===== src/rtl/pulse_parallel_receiver_pkg.sv =====
// pulse_parallel_receiver_pkg: shared constants and state encoding for the pulse-train receiver.
package pulse_parallel_receiver_pkg;
  localparam int WORD_LENGTH_DEF = 20;
  localparam bit LSB_FIRST = 1'b1;
  typedef enum logic {BLACKOUT = 1'b0, SHIFT = 1'b1} state_e;
endpackage


===== src/rtl/pulse_parallel_receiver_bo_edge_detect.sv =====
// bo_edge_detect: registers the blackout waveform and flags its rising and falling edges.
module bo_edge_detect (
  input  logic clk,
  input  logic rst_n,
  input  logic bo_wf,
  output logic bo_rise,
  output logic bo_fall
);
  logic bo_prev_q;
  always_ff @(posedge clk or negedge rst_n)
    if (!rst_n) bo_prev_q <= 1'b0;
    else bo_prev_q <= bo_wf;
  assign bo_rise = ~bo_prev_q & bo_wf;
  assign bo_fall = bo_prev_q & ~bo_wf;
endmodule


===== src/rtl/pulse_parallel_receiver.sv =====
// pulse_parallel_receiver: captures a serial digit stream between blackouts into a parallel word.
module pulse_parallel_receiver
  import pulse_parallel_receiver_pkg::*;
#(
  parameter int WORD_LENGTH = WORD_LENGTH_DEF,
  parameter int CNT_W = $clog2(WORD_LENGTH + 1)
) (
  input  logic                   w_CLK,
  input  logic                   w_RST_N,
  input  logic                   w_DPG,
  input  logic                   w_BO_WF,
  input  logic                   w_SERIAL_IN,
  output logic [WORD_LENGTH-1:0] b_PX,
  output logic                   w_VALID,
  output logic                   w_ERR,
  output logic                   w_BUSY,
  output logic [CNT_W-1:0]       b_DIGIT_CNT
);
  localparam logic [CNT_W-1:0] FULL = CNT_W'(WORD_LENGTH);
  state_e state_q, state_d;
  logic [WORD_LENGTH-1:0] sr_q, sr_d, px_q, px_d;
  logic [CNT_W-1:0] cnt_q, cnt_d;
  logic ovr_q, ovr_d, valid_q, valid_d, err_q, err_d, ok;
  logic bo_rise, bo_fall;
  bo_edge_detect u_edge (
    .clk    (w_CLK),
    .rst_n  (w_RST_N),
    .bo_wf  (w_BO_WF),
    .bo_rise(bo_rise),
    .bo_fall(bo_fall)
  );
  always_comb begin
    state_d = state_q;
    sr_d = sr_q;
    cnt_d = cnt_q;
    ovr_d = ovr_q;
    px_d = px_q;
    valid_d = 1'b0;
    err_d = 1'b0;
    ok = (cnt_q == FULL) && !ovr_q;
    if (state_q == BLACKOUT) begin
      if (bo_fall) begin
        state_d = SHIFT;
        sr_d = '0;
        cnt_d = '0;
        ovr_d = 1'b0;
      end
    end else if (bo_rise) begin
      // blackout wins over a coincident strobe: word is judged as it stands
      state_d = BLACKOUT;
      valid_d = ok;
      err_d = !ok;
      px_d = ok ? sr_q : px_q;
    end else if (w_DPG && !w_BO_WF) begin
      if (cnt_q < FULL) begin
        sr_d = LSB_FIRST ? {w_SERIAL_IN, sr_q[WORD_LENGTH-1:1]} : {sr_q[WORD_LENGTH-2:0], w_SERIAL_IN};
        cnt_d = cnt_q + CNT_W'(1);
      end else ovr_d = 1'b1;
    end
  end
  always_ff @(posedge w_CLK or negedge w_RST_N)
    if (!w_RST_N) begin
      state_q <= BLACKOUT;
      sr_q <= '0;
      cnt_q <= '0;
      ovr_q <= 1'b0;
      px_q <= '0;
      valid_q <= 1'b0;
      err_q <= 1'b0;
    end else begin
      state_q <= state_d;
      sr_q <= sr_d;
      cnt_q <= cnt_d;
      ovr_q <= ovr_d;
      px_q <= px_d;
      valid_q <= valid_d;
      err_q <= err_d;
    end
  assign b_PX = px_q;
  assign w_VALID = valid_q;
  assign w_ERR = err_q;
  assign w_BUSY = (state_q == SHIFT);
  assign b_DIGIT_CNT = cnt_q;
endmodule


===== config.mk =====
export PLATFORM = asap7
export DESIGN_NAME = pulse_parallel_receiver
export DESIGN_NICKNAME = d
export VERILOG_FILES = /design/src/rtl/pulse_parallel_receiver_pkg.sv /design/src/rtl/pulse_parallel_receiver_bo_edge_detect.sv /design/src/rtl/pulse_parallel_receiver.sv
export SDC_FILE = /design/constraint.sdc
export NUM_CORES = 1
export LEC_CHECK = 0
export BUFFER_PORTS_ARGS = -buffer_cell BUFx2_ASAP7_75t_R
export CORE_ASPECT_RATIO = 0.75
export CORE_UTILIZATION = 30
export CORNER = WC
export CTS_BUF_LIST = BUFx4_ASAP7_75t_R
export DETAILED_ROUTE_END_ITERATION = 12
export PLACE_DENSITY_LB_ADDON = 0.08
export SKIP_CTS_REPAIR_TIMING = 1
export SLEW_MARGIN = 5
export SYNTH_ARGS = -nofsm -noshare
export SYNTH_HDL_FRONTEND = slang
export SYNTH_SLANG_ARGS = --single-unit

===== constraint.sdc =====
# times in ps, capacitances in fF
create_clock -name w_CLK -period 445 [get_ports w_CLK]
set_clock_uncertainty 20 [all_clocks]
set_input_delay 0 -clock w_CLK [delete_from_list [all_inputs] [get_ports w_CLK]]
set_output_delay 0 -clock w_CLK [all_outputs]
set_load 2 [all_outputs]

# Word-level counts from Yosys, hierarchy flattened
# Cells that the tools add are included.
# word_totals
in_bits	5
wordCells	50
reg_bits	50
# op_classes
n_eq_ne	5
reduce_logical	9
n_lt_le_gt_ge	1
n_mux	22
n_addsub	1
bitwise	4
# op_table
op	n
20-bit 2-to-1 mux	5
5-bit 2-to-1 mux	5
1-bit 2-to-1 mux	12
4-bit AND reduction	2
5-bit by 1-bit adder with 5-bit output, second input constant	1
5-bit == test, second input constant	1
5-bit less-than comparator, second input constant	1
2-bit by 1-bit inequality test with 1-bit output, second input constant	2
2-bit inequality test, second input constant	2
1-bit zero test	3
3-bit AND reduction	1
1-bit bitwise AND	2
1-bit logical AND	2
1-bit inverter	2
2-bit nonzero test	1

# Depth between registers and ports, before layout
# Gate-level depths: netlist of the first run.
# logic_depth
word_depth	5
mapped_depth	7
mapped_depth_nobuf	4

# By module
# From an unflattened synthesis of the first run, not the netlist that was laid out.
# unflattened
cells_unflattened	220
area_unflattened_um2	35.109
# modules_own_cells
mod	cells_per_inst	area_per_inst_um2	n_inst
pulse_parallel_receiver	216	34.453	1
bo_edge_detect	4	0.656	1

# Worst setup path before layout of the first run
# Ideal clock, no wire load.
# synth_timing
path_kind	register to register
startpoint	register cnt_q[2] (netlist: b_DIGIT_CNT[2])
endpoint	register cnt_q[3] (netlist: b_DIGIT_CNT[3])
n_path_buf	3
t_arrival_ps	316.3
path_slack_ps	72.1
path_stages_with_launch	8
cell_sequence	DFFASRHQNx1 BUFx6f AOI21x1 OR4x1 BUFx6f BUFx12f OA21x2 OAI21x1
# synth_via
elab_chain_len	5
elab_cells_between_ends	8
cone_classes	1 x add/sub; 1 x order compare; 1 x eq/ne; 4 x mux; 1 x reduce/logical
# synth_lines
element	line	source
start, declared	pulse_parallel_receiver.sv:22	logic [CNT_W-1:0] cnt_q, cnt_d;
start signal, assigned	pulse_parallel_receiver.sv:73	cnt_q <= cnt_d;
5-bit by 1-bit adder with 5-bit output	pulse_parallel_receiver.sv:57	cnt_d = cnt_q + CNT_W'(1);
5-bit 2-to-1 mux	pulse_parallel_receiver.sv:55	if (cnt_q < FULL) begin
5-bit 2-to-1 mux	pulse_parallel_receiver.sv:54	end else if (w_DPG && !w_BO_WF) begin
5-bit 2-to-1 mux	pulse_parallel_receiver.sv:48	end else if (bo_rise) begin
5-bit 2-to-1 mux	pulse_parallel_receiver.sv:41	if (state_q == BLACKOUT) begin
# Parallel ways exist; a longest one is shown, timed or not. The select of a mux whose other input is x is not followed.
# A chain may end at the register's enable or synchronous reset.

# Worst setup path after layout of the first run
# layout_timing
startpoint	register cnt_q[2] (netlist: b_DIGIT_CNT[2])
endpoint	register sr_q[19]
# layout_via
elab_chain_len	3
# layout_lines
element	line	source
5-bit less-than comparator	pulse_parallel_receiver.sv:55	
2-bit by 1-bit inequality test with 1-bit output (no source line)	--	
4-bit AND reduction (no source line)	--	
end signal, assigned	pulse_parallel_receiver.sv:72	sr_q <= sr_d;
end, declared	pulse_parallel_receiver.sv:21	logic [WORD_LENGTH-1:0] sr_q, sr_d, px_q, px_d;
# Every way passes these cells.

==> results of run 1 <==
## layout make-up
class / instances / area (µm²)
tie cells: 50 / 2.19
fillers: 586 / 67.5
multi-input cells: 96 / 11.3
repair buffers: 61 / 4.52
well taps: 66 / 1.92
inverters: 36 / 1.63
clock inverters: 3 / 0.262
clock buffers: 5 / 0.510
flip-flops and latches: 50 / 19.0
## worst max-delay path: stages, from the launching register on
cell	delay [ps]
DFFASRHQNx1_ASAP7_75t_R	119
AOI21x1_ASAP7_75t_R	33
OR4x1_ASAP7_75t_R	88
BUFx2_ASAP7_75t_R	74
OAI22x1_ASAP7_75t_R	28
BUFx2_ASAP7_75t_R	34
## synth_stat cells
| library cell | number | share of area, % |
|---|---|---|
| AND2x2_ASAP7_75t_R | 3 | 0.78 |
| AND3x1_ASAP7_75t_R | 20 | 5.2 |
| AND5x2_ASAP7_75t_R | 1 | 0.86 |
| AO21x1_ASAP7_75t_R | 4 | 1.0 |
| AO221x1_ASAP7_75t_R | 3 | 1.3 |
| AOI211x1_ASAP7_75t_R | 2 | 1.0 |
| AOI21x1_ASAP7_75t_R | 21 | 7.2 |
| AOI221x1_ASAP7_75t_R | 1 | 0.60 |
| BUFx12f_ASAP7_75t_R | 1 | 0.78 |
| BUFx2_ASAP7_75t_R | 4 | 0.86 |
| BUFx3_ASAP7_75t_R | 4 | 1.0 |
| BUFx4f_ASAP7_75t_R | 1 | 0.35 |
| BUFx6f_ASAP7_75t_R | 6 | 2.6 |
| DFFASRHQNx1_ASAP7_75t_R | 50 | 56 |
| INVx1_ASAP7_75t_R | 34 | 4.4 |
| INVx2_ASAP7_75t_R | 1 | 0.17 |
| INVx4_ASAP7_75t_R | 1 | 0.26 |
| MAJx2_ASAP7_75t_R | 1 | 0.39 |
| NAND2x1_ASAP7_75t_R | 5 | 1.3 |
| NOR2x1_ASAP7_75t_R | 1 | 0.26 |
| NOR3x1_ASAP7_75t_R | 2 | 0.95 |
| OA21x2_ASAP7_75t_R | 3 | 0.91 |
| OA22x2_ASAP7_75t_R | 2 | 0.86 |
| OAI21x1_ASAP7_75t_R | 2 | 0.69 |
| OAI22x1_ASAP7_75t_R | 19 | 8.2 |
| OR2x2_ASAP7_75t_R | 1 | 0.26 |
| OR3x1_ASAP7_75t_R | 2 | 0.52 |
| OR4x1_ASAP7_75t_R | 1 | 0.30 |
| OR5x1_ASAP7_75t_R | 2 | 0.69 |
| TIEHIx1_ASAP7_75t_R | 1 | 0.13 |
## flip-flops by register name, indices dropped and copies added, names as in the netlist
| register | cells |
|---|---|
| b_PX | 20 |
| w_VALID | 1 |
| b_DIGIT_CNT | 5 |
| ovr_q | 1 |
| u_edge.bo_prev_q | 1 |
| w_BUSY | 1 |
| sr_q | 20 |
| w_ERR | 1 |
## worst max path at each step
stage,depth (start not counted),slack (ps),to
final,5,21,sr_q[19]
after global routing,5,9,sr_q[19]
after CTS,4,38,sr_q[2]
after detailed placement,4,46,sr_q[2]
after global placement,4,44,sr_q[2]
after floorplan,7,72,b_DIGIT_CNT[3]
## through the flow
stage	utilization, %	power (mW)	hold slack (ps)
floorplan	-	0.168	-48.2
global placement	36.3	0.184	9.59
detailed placement	36.3	0.183	9.17
CTS	37.0	0.238	-90.8
global route	37.9	0.247	7.64
finish	37.9	0.236	9.48
## power by group through the flow
stage                     Combinational (mW)  Clock [mW]  Sequential (mW)
after floorplan                       0.0562           0            0.112
after global placement                0.0680           0            0.116
after detailed placement              0.0676           0            0.116
after CTS                             0.0679      0.0566            0.113
after global routing                  0.0734      0.0595            0.114
final                                 0.0688      0.0547            0.113
## layer usage
metal,share of wire [%],vias up
M4,8.0,21
M1,-,819
M2,46,1252
M6,0,0
M5,2.5,0
M7,0,-
M3,43,83
## cells by family (layout without fill, tap and decap cells)
family | after synthesis | after routing | share of synthesized area (%)
simple gates | 38 | 38 | 11.1
other cells | 1 | 50 | 0.129
fa+ha+maj | 1 | 1 | 0.388
compound gates | 57 | 57 | 21.9
flops | 50 | 50 | 56.1
buf+inv | 52 | 105 | 10.4
==> impl_metrics.toml, run 1 <==
[status]
result_of_the_run = "finished clean"

[placement]
placedCellCount = 345
weighted_congestion_reported_at_the_end_of_routability_driven_placement = 0.516
place.port_buffers = 32
detailed_place_hpwl_um = 454
placement.cell_area_um2 = 39.5
pre_cts_ws_ps = 45.7

[drt]
vias = 2175
post_drt_wl_per_cell_um = 1.76
drtIter0Drc = 59
m3_length_um = 280
routed_via_density = 5.93
drt-m2-wl_um = 297
post_route_drc = 0
drt_wl_total_um = 646
routed-wl-m4_um = 52
antenna_left = 0
drt_pre_antenna_iters = 2

[sta]
layout_worst_path_cycle_share_pct = 95.2
fmaxAchievable_mhz = 2360
timing.slew.headroom_pct = 38.3
fin_setup_tns_ps = 0
period_minus_slack_ps = 424
setup-violations-final = 0
setup_slack_ps = 21.4
worst_slew_pin_slew_ps = 197
timing_hold_violations_final = 0
finalMaxSlewViolations = 0
grt_setup_unrepaired = "no"

[cells_and_area]
fin_area_um2 = 41.3
antenna_diode_count = 0
layout.cells.non_filler = 367
layout_common_cells = "BUFx2_ASAP7_75t_R (58), DFFASRHQNx1_ASAP7_75t_R (50), TIEHIx1_ASAP7_75t_R (50)"
drive_above_1_share_pct = 27.2
flow.area_growth_from_synthesis_pct = 22.1
final_nets = 305
final_common_cell = "BUFx2_ASAP7_75t_R"

[run]
max-cap-violations = 0

[critical_path]
worstRegToRegCells = 5
worstReg2RegEnd = "sr_q[19]"
rrSetupSlack_ps = 21
critPathArrivalTime_ps = 463
cp.required_ps = 484
crit_path_end_kind = "flip-flop"
setup.worst_path.class = "flip-flop to flip-flop"
crit_path_from = "b_DIGIT_CNT[2]"
critical_path.max_fanout = 9
r2r-start = "b_DIGIT_CNT[2]"
critical_path.startpoint_type = "flip-flop"

[min_path]
timing.hold.worst_path_depth = 6
min_path_type = "input pin to flip-flop"
hold_path.startpoint = "w_DPG"
min_to = "b_DIGIT_CNT[2]"

[yosys]
yosysSeqAreaShare_pct = 56.1
synth_warnings = 1
distinct_cell_type_count_after_synthesis = 30
synth.cell_area_um2 = 33.8
post_synth_inst_count = 199
syn_avg_cell_area_um2 = 0.170
yosys_register_bits = 50

[floorplanning]
area_of_the_placeable_core_um2 = 109
floorplan.rows = 33
initial_utilization_pct = 31.1
io_pins = 33
die_area_um2 = 160
fp.dieH_um = 11.2
die_span_x_um = 14.3

[global_route]
gr_util_m4_pct = 2.58
globalRouteTotalUtil_pct = 5.17
grt_most_used_layer = "M2"
gr-usage-m2_pct = 12.5
grt-ovfl-total = 0
wire_length_of_the_first_global_routing_pass_mm = 1.03
grtUsagem3_pct = 8.89
grt_pass1_vias = 1903
grt_start_max_net_pins = 31

[pwr]
pwr-share-clk_pct = 23.2
comb_power_share_pct = 29.1
internal_power_mw = 0.147
power_leakage_nw = 381
netSwitchingFraction_pct = 37.6
p_seq_share_pct = 47.7
switchingPower_mw = 0.0889
power.ir.vdd_worst_uv = 1370
powerDensity_mw_per_mm2 = 5730

[cts]
numClockSinks = 50
tritoncts.num_buffers = 5
cts-htree-levels = 2
clock_tree.root_cell = "BUFx4_ASAP7_75t_R"
cts_tree = "done"
clock_insertion_delay_at_the_later_pin_of_the_skew_report_ps = 86
number_of_buffers_between_clock_root_and_the_deepest_sink = 2
clk_pin_slew_worst_paths_ps = 43
(Power assumes the default switching activity.)
==> run 2, diff against run 1 <==
- CELL_PAD_IN_SITES_DETAIL_PLACEMENT: unset -> 0
- CELL_PAD_IN_SITES_GLOBAL_PLACEMENT: unset -> 2
==> run 2 against run 1 <==
Against the previous run: combinational power down 1%; core utilization about the same; register-to-register slack got worse by 4 ps; routed wire length grew 1.4%; setup slack worse by 3.8 ps; cell count is the same; worst hold slack worse by 2.2 ps; maximum frequency down 0.88%; flip-flop and latch count stayed put; critical endpoint unchanged.
==> impl_metrics.toml, run 2 (synthesis gave the netlist of run 1 again) <==
[status]
result_of_the_run = "finished clean"

[drt]
drtIter0Drc = 53
post_route_drc = 0
drt_wl_total_um = 655
antenna_left = 0
vias = 2147
routed_via_density = 5.85
post_drt_wl_per_cell_um = 1.78
drt_pre_antenna_iters = 4

[global_route]
wire_length_of_the_first_global_routing_pass_mm = 1.06
grt_start_max_net_pins = 31
grt-ovfl-total = 0
grt_pass1_vias = 2033
globalRouteTotalUtil_pct = 5.28

[floorplanning]
initial_utilization_pct = 31.1
floorplan.rows = 33
area_of_the_placeable_core_um2 = 109
fp.dieH_um = 11.2
die_span_x_um = 14.3
die_area_um2 = 160
io_pins = 33

[critical_path]
worstSetupPathDepth = 5
rrSetupSlack_ps = 18
crit_path_end_kind = "flip-flop"
setup.worst_path.class = "flip-flop to flip-flop"
worstReg2RegEnd = "sr_q[19]"
path_common_cell = "BUFx2_ASAP7_75t_R"
worstRegToRegCells = 5
cp_slowest_stage_delay_ps = 124
critical_path.slowest_cell = "DFFASRHQNx1_ASAP7_75t_R"
r2r-start = "b_DIGIT_CNT[2]"
critical_path.n_buffers_inverters = 2
cp.required_ps = 484
critical_path.startpoint_type = "flip-flop"
critPathArrivalTime_ps = 467
worst_path_cell_chain = "AOI21x1, OR4x1, BUFx2, OAI22x1, BUFx2"
critical_path.max_fanout = 9
cp_top_family = "flip-flops"

[pwr]
power_leakage_nw = 380
internal_power_mw = 0.149
powerDensity_mw_per_mm2 = 5730
switchingPower_mw = 0.0870
pwr-share-clk_pct = 23.5
comb_power_share_pct = 28.7
netSwitchingFraction_pct = 36.8
power.ir.vdd_worst_uv = 1780
p_seq_share_pct = 47.9

[sta]
finalMaxSlewViolations = 0
timing_hold_violations_final = 0
layout_worst_path_cycle_share_pct = 96.0
worst_slew_pin_slew_ps = 208
timing.slew.headroom_pct = 34.9
fmaxAchievable_mhz = 2340
setup-violations-final = 0
period_minus_slack_ps = 427
grt_setup_unrepaired = "no"
fin_setup_tns_ps = 0

[cts]
tritoncts.num_buffers = 5
cts_tree = "done"
numClockSinks = 50
cts-htree-levels = 2
clock_tree.root_cell = "BUFx4_ASAP7_75t_R"
clock_insertion_delay_at_the_later_pin_of_the_skew_report_ps = 85
clk_pin_slew_worst_paths_ps = 42
number_of_buffers_between_clock_root_and_the_deepest_sink = 2

[min_path]
timing.hold.worst_path_depth = 6
min_path_type = "input pin to flip-flop"
min_to = "b_DIGIT_CNT[2]"
hold_path.startpoint = "w_DPG"

[cells_and_area]
final_common_cell = "BUFx2_ASAP7_75t_R"
seqCellArea_um2 = 19.0
antenna_diode_count = 0
final_nets = 305
layout_common_cells = "BUFx2_ASAP7_75t_R (59), DFFASRHQNx1_ASAP7_75t_R (50), TIEHIx1_ASAP7_75t_R (50)"
drive_above_1_share_pct = 27.2
finalCoreUtilization_pct = 37.9
multi_input_comb_area_um2 = 11.3
flow.area_growth_from_synthesis_pct = 22.0
layout.cells.non_filler = 367
layout.filler_cells = 578

[run]
max-cap-violations = 0

[placement]
detailed_place_hpwl_um = 450
place.port_buffers = 32
weighted_congestion_reported_at_the_end_of_routability_driven_placement = 0.531
placedCellCount = 345
==> run 2: area by class of cell <==
| type | count | area share (%) |
|---|---|---|
| multi-input cells | 96 | 27.3 |
| clock inverters | 2 | 0.389 |
| clock buffers | 6 | 1.48 |
| inverters | 36 | 3.96 |
| flip-flops and latches | 50 | 46.0 |
| repair buffers | 61 | 10.9 |
| tie cells | 50 | 5.30 |
| well taps | 66 | 4.67 |
==> run 2: power by group through the flow <==
stage,Clock (mW),Combinational [mW],Sequential [mW]
floorplan,0,0.0562,0.112
global placement,0,0.0671,0.116
detailed placement,0,0.0667,0.116
CTS,0.0568,0.0669,0.114
global route,0.0600,0.0723,0.114
finish,0.0555,0.0678,0.113
==> run 2: stage by stage <==
stage | setup WS [ps] | hold WS [ps] | cell area (µm²) | power (mW)
global route | 6.77 | 7.39 | 41.2 | 0.247
global placement | 50.8 | 9.26 | 39.5 | 0.183
floorplan | 72.1 | -48.2 | 35.9 | 0.168
finish | 17.6 | 7.31 | 41.2 | 0.236
CTS | 39.2 | -88.4 | 40.2 | 0.237
detailed placement | 45.5 | 9.60 | 39.5 | 0.183
==> run 2: tightest hold or removal path: cells and delay by family <==
kind                   cells  cell delay, ps
buffers and inverters      3              68
AO/OA/AOI/OAI              2              37
AND/OR/NAND/NOR            1              36
==> run 2: layer usage <==
layer	vias to the layer above	GRT usage [%]	routed length [µm]	part of all wire, %
M4	21	2.07	36	5.5
M3	68	9.54	290	44
M6	0	0	0	0
M5	0	1.25	17	2.6
M7	-	0	0	0
M1	819	-	-	-
M2	1239	13.0	311	47
==> run 2: worst max-delay path by stage <==
| stage | from | to | slack [ps] |
|---|---|---|---|
| finish | b_DIGIT_CNT[2] | sr_q[19] | 18 |
| global route | b_DIGIT_CNT[2] | sr_q[19] | 7 |
| CTS | b_DIGIT_CNT[2] | sr_q[3] | 39 |
| detailed placement | b_DIGIT_CNT[2] | sr_q[11] | 46 |
| global placement | b_DIGIT_CNT[4] | b_PX[0] | 51 |
| floorplan | b_DIGIT_CNT[2] | b_DIGIT_CNT[3] | 72 |
